## src/rtl/tech_map_pkg.sv

```systemverilog
// Helpers shared by the techmap sequential-cell simulation targets.
package tech_map_pkg;

  // Width of a 0..depth occupancy counter; never narrower than one bit.
  function automatic int unsigned count_width(input int unsigned depth);
    int unsigned w;
    w = $clog2(depth + 1);
    return (w < 1) ? 1 : w;
  endfunction

endpackage

```

## src/rtl/tech_rff_pipe_if.sv

```systemverilog
// Valid/ready stream bundle for the resettable flop pipeline, with flush and occupancy.
interface tech_rff_pipe_if #(
  parameter int unsigned WIDTH = 8,
  parameter int unsigned DEPTH = 3
);
  localparam int unsigned CntW = tech_map_pkg::count_width(DEPTH);

  logic             clr;
  logic             in_valid;
  logic             in_ready;
  logic [WIDTH-1:0] in_data;
  logic             out_valid;
  logic             out_ready;
  logic [WIDTH-1:0] out_data;
  logic [CntW-1:0]  count;

  modport master (
    output clr, in_valid, in_data, out_ready,
    input  in_ready, out_valid, out_data, count
  );

  modport slave (
    input  clr, in_valid, in_data, out_ready,
    output in_ready, out_valid, out_data, count
  );
endinterface

```

## src/rtl/tech_rff_stage.sv

```systemverilog
// One WIDTH-bit pipeline stage: async reset to RST_VAL, synchronous clear, load enable.
module tech_rff_stage #(
  parameter int unsigned      WIDTH   = 8,
  parameter logic [WIDTH-1:0] RST_VAL = '0
) (
  input  logic             clk,
  input  logic             reset,
  input  logic             clr_i,
  input  logic             ld_i,
  input  logic             v_i,
  input  logic [WIDTH-1:0] d_i,
  output logic             v_o,
  output logic [WIDTH-1:0] d_o
);
  logic             v_q, v_d;
  logic [WIDTH-1:0] d_q, d_d;

  always_comb begin
    v_d = v_q;
    d_d = d_q;
    if (clr_i) begin
      v_d = 1'b0;
      d_d = RST_VAL;
    end else if (ld_i) begin
      v_d = v_i;
      // Bubbles advance the valid bit only; data keeps its last word.
      if (v_i) d_d = d_i;
    end
  end

  always_ff @(posedge clk or posedge reset) begin
    if (reset) begin
      v_q <= 1'b0;
      d_q <= RST_VAL;
    end else begin
      v_q <= v_d;
      d_q <= d_d;
    end
  end

  assign v_o = v_q;
  assign d_o = d_q;
endmodule

```

## src/rtl/tech_rff_pipe.sv

```systemverilog
// DEPTH-stage valid/ready flop pipeline with bubble collapsing, flush and occupancy count.
module tech_rff_pipe
  import tech_map_pkg::*;
#(
  parameter int unsigned      WIDTH   = 8,
  parameter int unsigned      DEPTH   = 3,
  parameter logic [WIDTH-1:0] RST_VAL = '0
) (
  input  logic          clk,
  input  logic          reset,
  tech_rff_pipe_if.slave bus
);
  localparam int unsigned CntW = count_width(DEPTH);

  logic [DEPTH-1:0] stage_v;
  logic [WIDTH-1:0] stage_d [DEPTH];
  logic [DEPTH-1:0] rdy;
  logic             in_ready;
  logic             accept, emit;
  logic [CntW-1:0]  count_q, count_d;

  for (genvar i = 0; i < DEPTH; i++) begin : g_stage
    logic             v_src;
    logic [WIDTH-1:0] d_src;

    // A stage may load when downstream drains or any slot from here to the output is empty.
    assign rdy[i] = bus.out_ready | ~(&stage_v[DEPTH-1:i]);

    if (i == 0) begin : g_head
      assign v_src = bus.in_valid;
      assign d_src = bus.in_data;
    end else begin : g_body
      assign v_src = stage_v[i-1];
      assign d_src = stage_d[i-1];
    end

    tech_rff_stage #(
      .WIDTH   (WIDTH),
      .RST_VAL (RST_VAL)
    ) u_stage (
      .clk   (clk),
      .reset (reset),
      .clr_i (bus.clr),
      .ld_i  (rdy[i]),
      .v_i   (v_src),
      .d_i   (d_src),
      .v_o   (stage_v[i]),
      .d_o   (stage_d[i])
    );
  end

  assign in_ready = rdy[0] & ~bus.clr;
  assign accept   = bus.in_valid & in_ready;
  assign emit     = stage_v[DEPTH-1] & bus.out_ready;

  always_comb begin
    count_d = count_q;
    if (bus.clr) begin
      count_d = '0;
    end else if (accept && !emit) begin
      count_d = count_q + CntW'(1);
    end else if (!accept && emit) begin
      count_d = count_q - CntW'(1);
    end
  end

  always_ff @(posedge clk or posedge reset) begin
    if (reset) begin
      count_q <= '0;
    end else begin
      count_q <= count_d;
    end
  end

  assign bus.in_ready  = in_ready;
  assign bus.out_valid = stage_v[DEPTH-1];
  assign bus.out_data  = stage_d[DEPTH-1];
  assign bus.count     = count_q;
endmodule

```

## src/flat_wrapper.sv

```systemverilog
// flat-port wrapper written by rule: the top's interface ports become plain ports
module tech_rff_pipe_flat import tech_map_pkg::*;
#(
  parameter int unsigned      WIDTH   = 8,
  parameter int unsigned      DEPTH   = 3,
  parameter logic [WIDTH-1:0] RST_VAL = '0
)
  (clk, reset, bus_clr, bus_in_valid, bus_in_data, bus_out_ready, bus_in_ready, bus_out_valid, bus_out_data, bus_count);
  tech_rff_pipe_if #(.WIDTH(WIDTH), .DEPTH(DEPTH)) bus_i ();
  input  logic clk;
  input  logic reset;
  input wire logic [$bits(bus_i.clr)-1:0] bus_clr;
  input wire logic [$bits(bus_i.in_valid)-1:0] bus_in_valid;
  input wire logic [$bits(bus_i.in_data)-1:0] bus_in_data;
  input wire logic [$bits(bus_i.out_ready)-1:0] bus_out_ready;
  output wire logic [$bits(bus_i.in_ready)-1:0] bus_in_ready;
  output wire logic [$bits(bus_i.out_valid)-1:0] bus_out_valid;
  output wire logic [$bits(bus_i.out_data)-1:0] bus_out_data;
  output wire logic [$bits(bus_i.count)-1:0] bus_count;
  assign bus_i.clr = bus_clr;
  assign bus_i.in_valid = bus_in_valid;
  assign bus_i.in_data = bus_in_data;
  assign bus_i.out_ready = bus_out_ready;
  assign bus_in_ready = bus_i.in_ready;
  assign bus_out_valid = bus_i.out_valid;
  assign bus_out_data = bus_i.out_data;
  assign bus_count = bus_i.count;
  tech_rff_pipe #(.WIDTH(WIDTH), .DEPTH(DEPTH), .RST_VAL(RST_VAL)) u_core (.clk(clk), .reset(reset), .bus(bus_i));
endmodule
```

## config.mk

```make
export PLATFORM = ihp-sg13g2
export DESIGN_NAME = tech_rff_pipe_flat
export DESIGN_NICKNAME = d
export VERILOG_FILES = /design/src/rtl/tech_map_pkg.sv /design/src/rtl/tech_rff_pipe_if.sv /design/src/rtl/tech_rff_stage.sv /design/src/rtl/tech_rff_pipe.sv /design/src/flat_wrapper.sv
export SDC_FILE = /design/constraint.sdc
export NUM_CORES = 1
export LEC_CHECK = 0
export BUFFER_PORTS_ARGS = -buffer_cell sg13g2_buf_2
export CAP_MARGIN = 20
export CORE_MARGIN = 17
export CORE_UTILIZATION = 32
export CTS_BUF_LIST = sg13g2_buf_4
export DETAILED_ROUTE_END_ITERATION = 10
export GPL_TIMING_DRIVEN = 0
export PLACE_DENSITY = 0.51
export SYNTH_ARGS = -nofsm -noshare
export SYNTH_HDL_FRONTEND = slang
export SYNTH_SLANG_ARGS = --single-unit
export TNS_END_PERCENT = 100
```

## constraint.sdc

```tcl
create_clock -name clk -period 1.1 [get_ports clk]
set_input_delay 0.055 -clock clk [delete_from_list [all_inputs] [get_ports clk]]
set_output_delay 0.055 -clock clk [all_outputs]
set_load 0.01 [all_outputs]
```

## ihp-sg13g2_excerpts/config.mk

```make
# From ihp-sg13g2/config.mk (excerpt)
# The design's config.mk overrides what is set with ?=.
export DONT_USE_CELLS += \
sg13g2_lgcp_1 \
sg13g2_sighold \
sg13g2_slgcp_1 \
sg13g2_dfrbp_2
export IO_PLACER_V ?= Metal2
export IO_PLACER_H ?= Metal3
export MIN_ROUTING_LAYER    ?= Metal2
export MAX_ROUTING_LAYER    ?= Metal5
```

## ihp-sg13g2_excerpts/tech.lef

```lef
# From ihp-sg13g2/lef/sg13g2_tech.lef (excerpt)
LAYER Metal2
  TYPE ROUTING ;
  DIRECTION VERTICAL ;
  PITCH 0.48 ;
  WIDTH 0.20 ;
END Metal2
LAYER Metal3
  TYPE ROUTING ;
  DIRECTION HORIZONTAL ;
  PITCH 0.42 ;
  WIDTH 0.20 ;
END Metal3
LAYER Metal4
  TYPE ROUTING ;
  DIRECTION VERTICAL ;
  PITCH 0.48 ;
  WIDTH 0.20 ;
END Metal4
LAYER Metal5
  TYPE ROUTING ;
  DIRECTION HORIZONTAL ;
  PITCH 0.42 ;
  WIDTH 0.20 ;
END Metal5
# From ihp-sg13g2/lef/sg13g2_stdcell.lef (excerpt)
SITE CoreSite
  CLASS CORE ;
  SIZE 0.48 BY 3.78 ;
END CoreSite
```

## ihp-sg13g2_excerpts/setRC.tcl

```tcl
# From ihp-sg13g2/setRC.tcl (excerpt)
# kohm/um and pF/um, for estimates until the routed wires are extracted.
set_layer_rc -layer Metal2 -resistance 2.53519E-03 -capacitance 1.69121E-04
set_layer_rc -layer Metal3 -resistance 1.54329E-03 -capacitance 1.82832E-04
set_layer_rc -layer Metal4 -resistance 6.31424E-04 -capacitance 1.66454E-04
set_layer_rc -layer Metal5 -resistance 6.84051E-04 -capacitance 8.57431E-05
set_wire_rc -signal -resistance 2.07259E-03 -capacitance 1.73072E-04
set_wire_rc -clock -resistance 2.48603E-03 -capacitance 1.44812E-04
```

## ihp-sg13g2_excerpts/cells.lib

```liberty
/* An excerpt, not the whole library; the values are those that the flow read. It holds, for a
   selection of cell families, the type with the most instances after synthesis (run 1). It also
   covers part of the worst setup path after synthesis (run 1). Some of that path's arcs have their
   delay table, with only the index points near the path's slews and loads. Of an arc's conditions,
   only those that set its delay on the path are kept. The other tables are samples, cut to their
   first index points. Other cells, attributes and tables are omitted. */
/* ihp-sg13g2/lib/sg13g2_stdcell_typ_1p20V_25C.lib */
library (sg13g2_stdcell_typ_1p20V_25C) {
  delay_model : table_lookup;
  capacitive_load_unit (1,pf);
  leakage_power_unit : "1pW";
  time_unit : "1ns";
  voltage_unit : "1V";
  input_threshold_pct_fall : 50;
  input_threshold_pct_rise : 50;
  nom_temperature : 25;
  nom_voltage : 1.2;
  output_threshold_pct_fall : 50;
  output_threshold_pct_rise : 50;
  slew_lower_threshold_pct_fall : 20;
  slew_lower_threshold_pct_rise : 20;
  slew_upper_threshold_pct_fall : 80;
  slew_upper_threshold_pct_rise : 80;
  operating_conditions (sg13g2_stdcell_typ_1p20V_25C) {
    process : 1;
    temperature : 25;
    voltage : 1.2;
  }
  power_lut_template (POWER_7x7ds1) {
    variable_1 : input_transition_time;
    variable_2 : total_output_net_capacitance;
  }
  lu_table_template (TIMING_DELAY_7x7ds1) {
    variable_1 : input_net_transition;
    variable_2 : total_output_net_capacitance;
  }
  power_lut_template (passive_POWER_7x1ds1) {
    variable_1 : input_transition_time;
  }
  cell (sg13g2_a21o_1) {
    area : 12.7008;
    pin (X) {
      direction : "output";
      function : "((A1*A2)+B1)";
      timing () {
        related_pin : "A2";
        timing_sense : positive_unate;
        timing_type : combinational;
        when : "!B1";
        cell_rise (TIMING_DELAY_7x7ds1) {
          index_1 ("0.0186, 0.0966, 0.174");
          index_2 ("0.001, 0.0234");
          values ( \
            "0.0846909, 0.155278", \
            "0.117911, 0.188922", \
            "0.142171, 0.214277" \
          );
        }
      }
    }
    pin (A1) {
      direction : "input";
      capacitance : 0.00271758;
    }
    pin (A2) {
      direction : "input";
      capacitance : 0.00280734;
    }
    pin (B1) {
      direction : "input";
      capacitance : 0.00263163;
    }
  }
  cell (sg13g2_a21oi_1) {
    area : 9.072;
    cell_leakage_power : 114.477;
    pin (Y) {
      direction : "output";
      function : "!((A1*A2)+B1)";
    }
    pin (A1) {
      direction : "input";
      capacitance : 0.00301392;
    }
    pin (A2) {
      direction : "input";
      capacitance : 0.00304949;
    }
    pin (B1) {
      direction : "input";
      capacitance : 0.00287829;
    }
  }
  cell (sg13g2_and2_1) {
    area : 9.072;
    pin (X) {
      direction : "output";
      function : "(A*B)";
      timing () {
        related_pin : "B";
        timing_sense : positive_unate;
        timing_type : combinational;
        cell_rise (TIMING_DELAY_7x7ds1) {
          index_1 ("0.0186, 0.0966");
          index_2 ("0.001, 0.0234");
          values ( \
            "0.0708644, 0.139707", \
            "0.101782, 0.171414" \
          );
        }
      }
    }
    pin (A) {
      direction : "input";
      capacitance : 0.00254256;
    }
    pin (B) {
      direction : "input";
      capacitance : 0.00253612;
    }
  }
  cell (sg13g2_buf_4) {
    area : 14.5152;
    pin (X) {
      direction : "output";
      function : "A";
      timing () {
        related_pin : "A";
        timing_sense : positive_unate;
        timing_type : combinational;
        cell_rise (TIMING_DELAY_7x7ds1) {
          index_1 ("0.0186, 0.0966, 0.174");
          index_2 ("0.001, 0.0936, 0.156");
          values ( \
            "0.0708627, 0.146472, 0.190494", \
            "0.112562, 0.189354, 0.233147", \
            "0.142069, 0.221334, 0.264958" \
          );
        }
      }
    }
    pin (A) {
      direction : "input";
      capacitance : 0.00370215;
    }
  }
  cell (sg13g2_buf_8) {
    area : 23.5872;
    pin (X) {
      direction : "output";
      function : "A";
      timing () {
        related_pin : "A";
        timing_sense : positive_unate;
        timing_type : combinational;
        cell_rise (TIMING_DELAY_7x7ds1) {
          index_1 ("0.0186, 0.0966");
          index_2 ("0.001, 0.1872, 0.312");
          values ( \
            "0.0558704, 0.128711, 0.172578", \
            "0.0936785, 0.167695, 0.211413" \
          );
        }
      }
    }
    pin (A) {
      direction : "input";
      capacitance : 0.00856578;
    }
  }
  cell (sg13g2_dfrbpq_1) {
    area : 48.9888;
    cell_leakage_power : 510.516;
    pin (Q) {
      direction : "output";
      function : "IQ";
      timing () {
        related_pin : "CLK";
        timing_sense : non_unate;
        timing_type : rising_edge;
        cell_rise (TIMING_DELAY_7x7ds1) {
          index_1 ("0.0186, 0.0966, 0.174");
          index_2 ("0.001, 0.0234, 0.039");
          values ( \
            "0.156312, 0.221556, 0.264872", \
            "0.193883, 0.259702, 0.303134", \
            "0.219552, 0.28525, 0.328671" \
          );
        }
      }
    }
    pin (CLK) {
      direction : "input";
      capacitance : 0.00276968;
      internal_power () {
        rise_power (passive_POWER_7x1ds1) {
          index_1 ("0.0186, 0.0966, 0.174");
          values ( \
            "0.0110468, 0.0106605, 0.0106869" \
          );
        }
      }
    }
    pin (D) {
      direction : "input";
      capacitance : 0.00141962;
    }
    pin (RESET_B) {
      direction : "input";
      capacitance : 0.00508666;
    }
    ff (IQ,IQN) {
      clear : "RESET_B'";
      clocked_on : "CLK";
      next_state : "D";
    }
  }
  cell (sg13g2_inv_1) {
    area : 5.4432;
    cell_leakage_power : 63.0032;
    pin (Y) {
      direction : "output";
      function : "!(A)";
    }
    pin (A) {
      direction : "input";
      capacitance : 0.00286745;
    }
  }
  cell (sg13g2_nand2_1) {
    area : 7.2576;
    cell_leakage_power : 81.2456;
    pin (Y) {
      direction : "output";
      function : "!(A*B)";
      internal_power () {
        related_pin : "B";
        rise_power (POWER_7x7ds1) {
          index_1 ("0.0186, 0.0966");
          index_2 ("0.001, 0.0234, 0.039");
          values ( \
            "0.00191815, 0.00206323, 0.00203896", \
            "0.00176814, 0.00192937, 0.00193448" \
          );
        }
      }
    }
    pin (A) {
      direction : "input";
      capacitance : 0.00288593;
    }
    pin (B) {
      direction : "input";
      capacitance : 0.00297812;
    }
  }
  cell (sg13g2_nand2b_2) {
    area : 14.5152;
    pin (Y) {
      direction : "output";
      function : "!(!A_N*B)";
      timing () {
        related_pin : "B";
        timing_sense : negative_unate;
        timing_type : combinational;
        cell_fall (TIMING_DELAY_7x7ds1) {
          index_1 ("0.0966, 0.174");
          index_2 ("0.001, 0.0468");
          values ( \
            "0.0485484, 0.170376", \
            "0.0602434, 0.206255" \
          );
        }
      }
    }
    pin (A_N) {
      direction : "input";
      capacitance : 0.00219968;
    }
    pin (B) {
      direction : "input";
      capacitance : 0.00561566;
    }
  }
  cell (sg13g2_nor3_1) {
    area : 9.072;
    cell_leakage_power : 95.0841;
    pin (Y) {
      direction : "output";
      function : "!(A+B+C)";
    }
    pin (A) {
      direction : "input";
      capacitance : 0.00301098;
    }
    pin (B) {
      direction : "input";
      capacitance : 0.00302226;
    }
    pin (C) {
      direction : "input";
      capacitance : 0.00289876;
    }
  }
  cell (sg13g2_o21ai_1) {
    area : 9.072;
    pin (Y) {
      direction : "output";
      function : "!((A1+A2)*B1)";
      timing () {
        related_pin : "A1";
        timing_sense : negative_unate;
        timing_type : combinational;
        cell_rise (TIMING_DELAY_7x7ds1) {
          index_1 ("0.0186, 0.0966, 0.174");
          index_2 ("0.001, 0.0234");
          values ( \
            "0.0668415, 0.223627", \
            "0.0953483, 0.256032", \
            "0.113884, 0.283765" \
          );
        }
      }
    }
    pin (A1) {
      direction : "input";
      capacitance : 0.00337155;
    }
    pin (A2) {
      direction : "input";
      capacitance : 0.0033406;
    }
    pin (B1) {
      direction : "input";
      capacitance : 0.00320963;
    }
  }
}
```

# [Cells and area after synthesis (run 1), for the excerpt's cell types]
[synth_cells_by_type] cell="dfrbpq_1" n=29 total_area_um2=1420.7
[synth_cells_by_type] cell="inv_1" n=21 total_area_um2=114.3
[synth_cells_by_type] cell="nand2_1" n=18 total_area_um2=130.6
[synth_cells_by_type] cell="a21oi_1" n=12 total_area_um2=108.9
[synth_cells_by_type] cell="a21o_1" n=9 total_area_um2=114.3
[synth_cells_by_type] cell="nor3_1" n=8 total_area_um2=72.6
[synth_cells_by_type] cell="and2_1" n=2 total_area_um2=18.1
[synth_cells_by_type] cell="buf_8" n=1 total_area_um2=23.6
[synth_cells_by_type] cell="buf_4" n=1 total_area_um2=14.5
[synth_cells_by_type] cell="nand2b_2" n=1 total_area_um2=14.5
[synth_cells_by_type] cell="o21ai_1" n=1 total_area_um2=9.1
[synth_cells_by_type] cell="types not in the excerpt (9)" n=30 total_area_um2=295.4
[synth_cells_by_type] cell="total" n=133 total_area_um2=2336.6

# [Slew, load and delay along the worst setup path after synthesis (run 1)]
# No wires, ideal clock.
[synth_launch] path_kind="register to register" launch_clock_arrival_ns=0.0000
[synth_arcs] cell="dfrbpq_1" pins="CLK -> Q" edges="rise -> rise" input_transition_ns=0.0000 fanout=7 output_load_pF=0.0300 arc_delay_ns=0.2309
[synth_arcs] cell="nand2b_2" pins="B -> Y" edges="rise -> fall" input_transition_ns=0.1297 fanout=5 output_load_pF=0.0147 arc_delay_ns=0.0931
[synth_arcs] cell="o21ai_1" pins="A1 -> Y" edges="fall -> rise" input_transition_ns=0.0732 fanout=1 output_load_pF=0.0039 arc_delay_ns=0.1072
[synth_arcs] cell="buf_4" pins="A -> X" edges="rise -> rise" input_transition_ns=0.0818 fanout=9 output_load_pF=0.0264 arc_delay_ns=0.1257
[synth_arcs] cell="and2_1" pins="B -> X" edges="rise -> rise" input_transition_ns=0.0454 fanout=1 output_load_pF=0.0087 arc_delay_ns=0.1053
[synth_arcs] cell="buf_8" pins="A -> X" edges="rise -> rise" input_transition_ns=0.0490 fanout=8 output_load_pF=0.0228 arc_delay_ns=0.0792
[synth_arcs] cell="a21o_1" pins="A2 -> X" edges="rise -> rise" input_transition_ns=0.0263 fanout=1 output_load_pF=0.0014 arc_delay_ns=0.0892
[synth_capture] arrival_ns=0.8305 t_required_ns=0.9835 setup_slack_ns=0.1530

==> reports/qor.txt, run 1 <==
share of cells above drive strength 1 -> 22.8%
Metal3 Wirelength -> 2000 um
dpl hpwl -> 3070 um
total track usage -> 4.38%
worst skew pair latency -> 0.22 ns
width of the die -> 119 um
dpl cells -> 164
Worst Skew -> 0.00380 ns
GRT overflow -> 0
cell count after synthesis -> 133
library cells used by synthesis -> 20
max-cap viol count -> 0
post-route ant nets -> 0
pwr/cell area -> 770 nW/um2
worst vdd ir -> 4.72 mV
normalized max-slew margin -> 87.1%
Worst-Margin Slew -> 0.323 ns
Crit Path Category -> flop to flop
crit path DAT -> 1.13 ns
Mapped Area -> 2340 um2
pre-CTS setup slack -> -0.0926 ns
Die Y -> 119 um
area leader, netlist -> dfrbpq_1
syn_area_per_cell -> 17.6 um2
Warnings, synthesis -> 1
CTS Buf Count -> 9
Highest Clock Rate -> 977 MHz
fill count -> 471
flop and latch count out of synthesis -> 29
vias in the first global route -> 1,110
max-fanout violation count -> 0
post-synthesis sequential area ratio -> 60.8%
most frequent cells in the layout -> dfrbpq_1 (26), buf_2 (25), inv_1 (24)
outcome -> finished, final reports clean
Startpoint Class -> flop
CTS tree -> built
hold crit path type -> input pin to flop
Fin Setup TNS -> 0 ns
layout net count -> 196
fin area -> 2830 um2
final hold violation count -> 0
Setup Viol. Count Final -> 0
Leakage Power -> 0.271 uW
commonest non-fill, non-tap cell in the layout -> dfrbpq_1
WL/cell -> 23.1 um
DR iter-0 viols -> 52
PortBufs -> 23
Clock Tree Buf Depth -> 2
DR DRC count -> 0
crit path time final -> 1.02 ns
Root Buffer -> buf_4
Final period util -> 93.1%
FP Rows -> 22
num tapcells -> 0
clk sinks -> 29
final antenna diode count -> 0
cts hold-fix bufs -> 0
largest net degree at the start of global routing -> 9
global-route wire length before repair -> 6470 um
initial antenna violation count -> 0
fin cells -> 184
clock transition at the registers of the reported paths -> 0.04 ns
I/O pin cnt -> 25
top cells by area, synth -> dfrbpq_1 (61%), nand2_1 (5.6%), a21o_1 (4.9%)
CTS H-tree depth -> 3
Core Area -> 7070 um2
area share of the leading cell type in the synthesized netlist -> 60.8%
most common flop cell mapped by yosys -> dfrbpq_1
Total Die Area -> 14,300 um2
Cell Area, Placed -> 2600 um2
syn nets -> 146
total number of vias -> 1,016
min setup slack post-route -> 0.0761 ns
Final Max Slew Viols -> 0
wl on Metal2 -> 2210 um
CP Data Required Time -> 1.20 ns
Metal4 wire length -> 35 um
worst-path fanout max -> 8
via/cell ratio -> 5.52
Crit. End Element -> flop
Syn-to-layout area delta -> 21.0%
Starting Density -> 33.1%
fin util -> 40.0%
TritonRoute pass-1 iters -> 4
gpl congestion -> 0.490
total wire length -> 4250 um
## synth_stat cells (all sizes together) (2+ instances only)
library cell  number
nor3               8
inv               21
a21oi             12
and2               2
dfrbpq            29
buf                7
nand2             18
a21o               9
nor2b              5
nor2               6
a22oi              9
## cell type report
class	instances	area [um2]	share of cell area [%]
Buffer	7	74.4	2.63
Clock buffer	9	131	4.62
Clock inverter	3	16.3	0.577
Inverter	21	114	4.04
Multi-Input combinational cell	76	731	25.8
Sequential cell	29	1430	50.4
Timing Repair Buffer	39	336	11.9
## stage by stage
step                      total power [uW]  hold slack, ns
after global placement                1620           0.271
after floorplan                       1580           0.170
after global routing                  2260          0.0439
after CTS                             2190          0.0349
final                                 2180          0.0492
after detailed placement              1630           0.275
## where the power goes
group	switching [uW]	internal, uW	total [uW]
logic	71.5	63.0	134
clock network	247	306	553
registers	17.0	1470	1490
total	335	1840	2180
## metal layers
layer	part of all wire, %	global-route usage (%)
Metal3	47	7.83
Metal5	0	0
Metal2	52	9.90
Metal4	0.82	0
## repair_timing
item	CTS	global route
endpoints found under the setup margin	8	11
setup buffers	0	8
resized for setup	4	4
gates cloned	0	0
pin swaps	0	1
## path summary, 6_finish.rpt
| check | to | start | cells after the start | slack (ns) |
|---|---|---|---|---|
| min reg2reg | u_core.g_stage[2].u_stage.d_o[0] | u_core.g_stage[2].u_stage.d_o[0] | 2 | 0.29 |
| min in group asynchronous | u_core.g_stage[1].u_stage.d_o[7] | reset | 4 | 0.39 |
| min | u_core.g_stage[0].u_stage.v_o | bus_in_valid | 3 | 0.05 |
| max reg2reg | u_core.g_stage[0].u_stage.d_o[2] | u_core.g_stage[1].u_stage.v_o | 7 | 0.08 |
| max in group asynchronous | u_core.g_stage[0].u_stage.d_o[0] | reset | 4 | 0.62 |
| max | u_core.g_stage[0].u_stage.d_o[2] | u_core.g_stage[1].u_stage.v_o | 7 | 0.08 |
## worst max-delay path, cell delays in order, from the launching register on
cell and delay [ns]:
dfrbpq_2 0.21, nand2_2 0.07, o21ai_1 0.12, buf_4 0.12, buf_4 0.10, and2_1 0.11
buf_8 0.08, a21o_1 0.10
## sequential cells by signal, summed over array words and instances (netlist names)
signal / count
u_core.g_stage.u_stage.d_o: 24
u_core.g_stage.u_stage.v_o: 3
u_core.bus.count: 2
## kinds of logic after synthesis
family	count (synthesis)	synth area share (%)
and+or+nand+nor	42	15.0
AOI/OAI and AO/OA	32	14.7
DFF	29	60.8
buffers and inverters	28	8.08
xor gates and xnor gates	1	0.621
muxes	1	0.777
No activity file was read; power rests on OpenSTA's default activity.
==> inputs of run 2 (changes only) <==
- BUFFER_PORTS_ARGS: -buffer_cell sg13g2_buf_2 -> default
- DONT_BUFFER_PORTS: default -> 1
- PLACE_DENSITY: 0.51 -> 0.47
==> run 2 against run 1 <==
  * Sequential cell count unchanged
  * First-iteration DRC count down 58%
  * Clock skew down 0.00077 ns
  * Non-clock buffer count down 17
  * Via count down 4.5%
  * Core utilization down 0.98 points
  * Setup slack better by 0.0062 ns
  * Fmax up 0.61%
  * Sequential share of layout area up 1.3 points
  * Hold slack worse by 0.0074 ns
  * Count of clock-buffer cells in the layout unchanged
  * Combinational power down 5%
==> reports/qor.txt, run 2 (synthesis gave the netlist of run 1 again) <==
CP Data Required Time -> 1.20 ns (about the same)
final hold violation count -> 0 (unchanged)
layout net count -> 179 (was 196)
num tapcells -> 0 (unchanged)
FP Rows -> 22 (unchanged)
normalized max-slew margin -> 90.0% (was 87.1%)
global-route wire length before repair -> 6910 um (was 6470 um)
Leakage Power -> 0.277 uW (was 0.271 uW)
Largest register FFs -> 24 (unchanged)
Final period util -> 92.5% (was 93.1%)
Startpoint Class -> flop (unchanged)
CP max-delay cell -> dfrbpq_2 (unchanged)
DR iter-0 viols -> 22 (was 52)
crit path time final -> 1.02 ns (about the same)
Core Area -> 7070 um2 (unchanged)
Setup Viol. Count Final -> 0 (unchanged)
CTS H-tree depth -> 3 (unchanged)
Crit. End Element -> flop (unchanged)
pwr/cell area -> 792 nW/um2 (was 770 nW/um2)
PortBufs -> 0 (was 23)
DR DRC count -> 0 (unchanged)
final antenna diode count -> 0 (unchanged)
worst vdd ir -> 3.95 mV (was 4.72 mV)
clock transition at the registers of the reported paths -> 0.04 ns (about the same)
Worst path top cell family by delay -> buffers and inverters (unchanged)
dpl hpwl -> 3070 um (about the same)
fin cells -> 167 (was 184)
vias in the first global route -> 1,061 (was 1,110)
CP cell instances -> nand2b_2, o21ai_1, buf_4, buf_8, and2_1, buf_8, a21o_1 (was nand2_2, o21ai_1, buf_4, buf_4, and2_1, buf_8, a21o_1)
Critical path buffers and inverters -> 3 (unchanged)
Clock Tree Buf Depth -> 2 (unchanged)
Internal -> 1840 uW (about the same)
total number of vias -> 970 (was 1,016)
Crit Path Category -> flop to flop (unchanged)
share of cells above drive strength 1 -> 12.0% (was 22.8%)
worst skew pair latency -> 0.22 ns (about the same)
WL/cell -> 25.1 um (was 23.1 um)
clk sinks -> 29 (unchanged)
CP most frequent cell -> buf_8 (was buf_4)
Fin Setup TNS -> 0 ns (unchanged)
outcome -> finished, final reports clean (unchanged)
P_sw -> 341 uW (was 335 uW)
Highest Clock Rate -> 983 MHz (was 977 MHz)
gpl congestion -> 0.455 (was 0.490)
max-fanout violation count -> 0 (unchanged)
max-cap viol count -> 0 (unchanged)
Starting Density -> 33.1% (unchanged)
Switching Share -> 15.6% (was 15.4%)
via/cell ratio -> 5.81 (was 5.52)
total wire length -> 4200 um (was 4250 um)
initial antenna violation count -> 0 (unchanged)
wl on Metal2 -> 2270 um (was 2210 um)
clock network power share -> 25.8% (was 25.4%)
CTS Buf Count -> 9 (unchanged)
Fin Hold WS -> 0.0418 ns (was 0.0492 ns)
Final Max Slew Viols -> 0 (unchanged)
sequential share of power -> 68.4% (about the same)
Combinational Power Share -> 5.8% (was 6.2%)
total track usage -> 4.55% (was 4.38%)
GRT overflow -> 0 (unchanged)
CP peak stage delay -> 0.24 ns (was 0.21 ns)
Total Die Area -> 14,300 um2 (unchanged)
width of the die -> 119 um (unchanged)
Worst Skew -> 0.00303 ns (was 0.00380 ns)
largest net degree at the start of global routing -> 9 (unchanged)
worst-path fanout max -> 8 (unchanged)
Metal3 Wirelength -> 1930 um (was 2000 um)
crit path DAT -> 1.12 ns (was 1.13 ns)
Metal4 wire length -> 0 um (was 35 um)
Root Buffer -> buf_4 (unchanged)
TritonRoute pass-1 iters -> 4 (unchanged)
Worst-Margin Slew -> 0.250 ns (was 0.323 ns)
Syn-to-layout area delta -> 18.1% (was 21.0%)
CTS tree -> built (unchanged)
most frequent cells in the layout -> dfrbpq_1 (26), inv_1 (24), nand2_1 (17) (was dfrbpq_1 (26), buf_2 (25), inv_1 (24))
fill count -> 468 (was 471)
Die Y -> 119 um (unchanged)
commonest non-fill, non-tap cell in the layout -> dfrbpq_1 (unchanged)
hold crit path type -> input pin to flop (unchanged)
I/O pin cnt -> 25 (unchanged)
post-route ant nets -> 0 (unchanged)
dpl cells -> 141 (was 164)
[run 2: power groups by stage]
stage | combinational (uW) | sequential, uW | clock [uW]
after floorplan | 74.7 | 1500 | 0
after global placement | 90.1 | 1510 | 0
after detailed placement | 100 | 1510 | 0
after CTS | 119 | 1490 | 583
after global routing | 143 | 1500 | 635
final | 127 | 1490 | 564
[run 2: final timing paths]
check / slack [ns] / end / cells past startpoint / start
setup / recovery: 0.08 / u_core.g_stage[0].u_stage.d_o[1] / 7 / u_core.g_stage[2].u_stage.v_o
hold / removal: 0.04 / u_core.g_stage[1].u_stage.v_o / 2 / bus_out_ready
setup reg to reg: 0.08 / u_core.g_stage[0].u_stage.d_o[1] / 7 / u_core.g_stage[2].u_stage.v_o
hold reg to reg: 0.30 / u_core.g_stage[2].u_stage.d_o[3] / 2 / u_core.g_stage[1].u_stage.d_o[3]
max in group asynchronous: 0.52 / u_core.g_stage[2].u_stage.d_o[0] / 4 / reset
min in group asynchronous: 0.13 / u_core.g_stage[1].u_stage.d_o[6] / 2 / reset
[run 2: through the flow]
| stage | area [um2] | power [uW] | worst slack [ns] | utilization (%) |
|---|---|---|---|---|
| 2_1_floorplan | 2340 | 1580 | 0.153 | - |
| 3_3_place_gp | 2340 | 1600 | 0.0373 | 33.1 |
| 3_5_place_dp | 2400 | 1610 | -0.166 | 33.9 |
| 4_1_cts | 2690 | 2200 | 0.00192 | 38.1 |
| 5_1_grt | 2760 | 2280 | -0.00334 | 39.1 |
| 6_report | 2760 | 2190 | 0.0824 | 39.1 |
[run 2: timing repair]
| action | CTS | global route |
|---|---|---|
| pin swaps | 1 | 2 |
| resized for setup | 5 | 5 |
| endpoints found under the setup margin | 8 | 14 |
| hold buffers | 8 | 1 |
| hold endpoints to repair | 8 | 1 |
| setup buffers | 1 | 4 |
[run 2: cell type report]
type,count,area (um2),share of cell area [%]
Buffer,7,74.4,2.70
Clock buffer,9,131,4.73
Clock inverter,3,16.3,0.592
Inverter,21,114,4.14
Multi-Input combinational cell,76,737,26.7
Sequential cell,29,1430,51.7
Timing Repair Buffer,22,261,9.47
[run 2: per-layer routing]
| layer | up-vias | global-route usage, % | share of wire, % |
|---|---|---|---|
| Metal1 | 525 | - | - |
| Metal2 | 445 | 11.9 | 54 |
| Metal3 | 0 | 6.89 | 46 |
| Metal4 | 0 | 0 | 0 |
| Metal5 | - | 0 | 0 |
==> inputs of run 3 (changes only) <==
- BUFFER_PORTS_ARGS: default -> -buffer_cell sg13g2_buf_2
- DONT_BUFFER_PORTS: 1 -> default
- PLACE_DENSITY: 0.47 -> 0.5
- SYNTH_HIERARCHICAL: default -> 1
==> run 3 against run 2 <==
  * Synthesized cell count is 9.0% higher
  * Final cell count is 12% higher
  * Fmax is 5.3% higher
  * Cell area is 17% higher
  * Wire length is 1.9% higher
  * Global-route usage is 0.39 points lower
  * Power is 2.4% higher
  * Largest cell class unchanged
==> reports/qor.txt, run 3 <==
outcome -> finished, final reports clean (unchanged)
post-synthesis sequential area ratio -> 50.4% (was 60.8%)
via/cell ratio -> 5.39 (was 5.81)
hold crit path type -> input pin to flop (unchanged)
crit path DAT -> 1.07 ns (was 1.12 ns)
worst vdd ir -> 4.09 mV (was 3.95 mV)
Worst Skew -> 0.00345 ns (was 0.00303 ns)
crit path time final -> 0.966 ns (was 1.02 ns)
pwr/cell area -> 693 nW/um2 (was 792 nW/um2)
most frequent cells in the layout -> nor2b_1 (50), dfrbpq_1 (29), mux2_1 (25) (was dfrbpq_1 (26), inv_1 (24), nand2_1 (17))
area leader, netlist -> dfrbpq_1 (unchanged)
Largest register FFs -> 24 (unchanged)
syn_area_per_cell -> 19.4 um2 (was 17.6 um2)
num tapcells -> 0 (unchanged)
Highest Clock Rate -> 1030 MHz (was 983 MHz)
worst skew pair latency -> 0.22 ns (about the same)
syn nets -> 158 (was 146)
commonest non-fill, non-tap cell in the layout -> nor2b_1 (was dfrbpq_1)
Root Buffer -> buf_4 (unchanged)
max-cap viol count -> 0 (unchanged)
gpl congestion -> 0.485 (was 0.455)
Leakage Power -> 0.343 uW (was 0.277 uW)
dpl cells -> 175 (was 141)
WL/cell -> 22.9 um (was 25.1 um)
layout net count -> 199 (was 179)
register area -> 1420 um2 (was 1430 um2)
clock transition at the registers of the reported paths -> 0.04 ns (about the same)
flop and latch count out of synthesis -> 29 (unchanged)
# Post-CTS Setup Buffers -> 0 (was 1)
FP Rows -> 24 (was 22)
TritonRoute pass-1 iters -> 4 (unchanged)
clk sinks -> 29 (unchanged)
CP startpoint -> u_core/g_stage[2].u_stage/v_o (was u_core.g_stage[2].u_stage.v_o)
worst-path fanout max -> 8 (unchanged)
Warnings, synthesis -> 7 (was 1)
total wire length -> 4280 um (was 4200 um)
Syn-to-layout area delta -> 14.5% (was 18.1%)
post-route ant nets -> 0 (unchanged)
hold path start -> bus_in_valid (was bus_out_ready)
Total Die Area -> 16,300 um2 (was 14,300 um2)
Multi-input gate area -> 1150 um2 (was 737 um2)
DR iter-0 viols -> 32 (was 22)
Final Max Slew Viols -> 0 (unchanged)
cell count after synthesis -> 145 (was 133)
final antenna diode count -> 0 (unchanged)
CTS Buf Count -> 9 (unchanged)
Crit. End Element -> flop (unchanged)
fin cells -> 187 (was 167)
total track usage -> 4.17% (was 4.55%)
PortBufs -> 24 (was 0)
DR DRC count -> 0 (unchanged)
total number of vias -> 1,007 (was 970)
R2R cell count -> 5 (was 7)
Final period util -> 87.9% (was 92.5%)
count leader, synth -> nor2b_1 (was dfrbpq_1)
largest net degree at the start of global routing -> 9 (unchanged)
Starting Density -> 33.4% (was 33.1%)
CP Data Required Time -> 1.20 ns (about the same)
Startpoint Class -> flop (unchanged)
width of the die -> 128 um (was 119 um)
area share of the leading cell type in the synthesized netlist -> 50.4% (was 60.8%)
library cells used by synthesis -> 16 (was 20)
hold depth -> 3 (was 2)
cts hold-fix bufs -> 0 (was 8)
Worst-Margin Slew -> 0.216 ns (was 0.250 ns)
max-fanout violation count -> 0 (unchanged)
RSZ-0062 raised after global routing -> no
GRT overflow -> 0 (unchanged)
top cells by area, synth -> dfrbpq_1 (50%), mux2_1 (16%), nor2b_1 (16%) (was dfrbpq_1 (61%), nand2_1 (5.6%), a21o_1 (4.9%))
Fin Setup TNS -> 0 ns (unchanged)
FF-to-FF Start -> u_core/g_stage[2].u_stage/v_o (was u_core.g_stage[2].u_stage.v_o)
Core Area -> 8450 um2 (was 7070 um2)
dpl hpwl -> 3410 um (was 3070 um)
Die Y -> 128 um (was 119 um)
I/O pin cnt -> 25 (unchanged)
vias in the first global route -> 1,138 (was 1,061)
Setup Viol. Count Final -> 0 (unchanged)
Clock Tree Buf Depth -> 2 (unchanged)
CTS tree -> built (unchanged)
share of cells above drive strength 1 -> 25.1% (was 12.0%)
CTS H-tree depth -> 3 (unchanged)
overall power -> 2240 uW (was 2190 uW)
Crit Path Category -> flop to flop (unchanged)
normalized max-slew margin -> 91.4% (was 90.0%)
Mapped Area -> 2820 um2 (was 2340 um2)
fill count -> 544 (was 468)
final hold violation count -> 0 (unchanged)
most common library cells after synthesis -> nor2b_1 (50), dfrbpq_1 (29), mux2_1 (25), buf_8 (9) (was dfrbpq_1 (29), inv_1 (21), nand2_1 (18), a21oi_1 (12))
most common flop cell mapped by yosys -> dfrbpq_1 (unchanged)
global-route wire length before repair -> 7030 um (was 6910 um)
PostCTS Resize Cnt -> 0 (was 5)
initial antenna violation count -> 0 (unchanged)
run 3: layout make-up:
cell class              count  share of cell area (%)
inverters                   6                    1.01
flip-flops and latches     29                    44.0
clock inverters             3                   0.506
plain buffers               9                    6.58
clock buffers               9                    4.05
repair buffers             30                    8.10
multi-input cells         101                    35.7
run 3: final timing paths:
check,end,slack (ns)
max,u_core/g_stage[0].u_stage/d_o[5],0.13
min,u_core/g_stage[0].u_stage/v_o,0.05
max reg2reg,u_core/g_stage[0].u_stage/d_o[5],0.13
min reg2reg,u_core/g_stage[1].u_stage/v_o,0.33
max in group asynchronous,u_core/g_stage[0].u_stage/d_o[4],0.70
min in group asynchronous,u_core/bus.count[0],0.10
run 3: per-layer routing:
metal | vias to the layer above | wire, um | share of wire [%] | global-route usage, %
Metal3 | 6 | 1900 | 44 | 6.62
Metal5 | - | 0 | 0 | 0
Metal4 | 0 | 16 | 0.37 | 0
Metal2 | 431 | 2360 | 55 | 10.5
Metal1 | 570 | - | - | -
run 3: critical path, cell delays in order (launching register included):
cell	delay (ns)
dfrbpq_1	0.23
nor2b_2	0.18
nand2_1	0.11
and2_2	0.11
buf_8	0.09
mux2_1	0.13
run 3: cells by family after synthesis:
family	share of synthesized area, %
buffers and inverters	8.69
xor gates and xnor gates	1.03
muxes	16.1
DFF	50.4
AOI/OAI and AO/OA	2.25
and+or+nand+nor	21.5
run 3: stage by stage:
| step | worst slack (ns) | hold slack [ns] | instance area, um2 | utilization [%] |
|---|---|---|---|---|
| after detailed placement | 0.146 | 0.279 | 3080 | 36.4 |
| after CTS | 0.124 | 0.0402 | 3230 | 38.2 |
| after global routing | 0.0570 | 0.0364 | 3230 | 38.2 |
| after global placement | 0.160 | 0.259 | 3040 | 35.9 |
| after floorplan | 0.222 | 0.108 | 2820 | - |
| final | 0.134 | 0.0475 | 3230 | 38.2 |
run 3: where the power goes:
group	total (uW)	internal (uW)	switching, uW
registers	1480	1470	14.4
clock network	561	306	254
logic	192	118	74.3
total	2240	1890	343
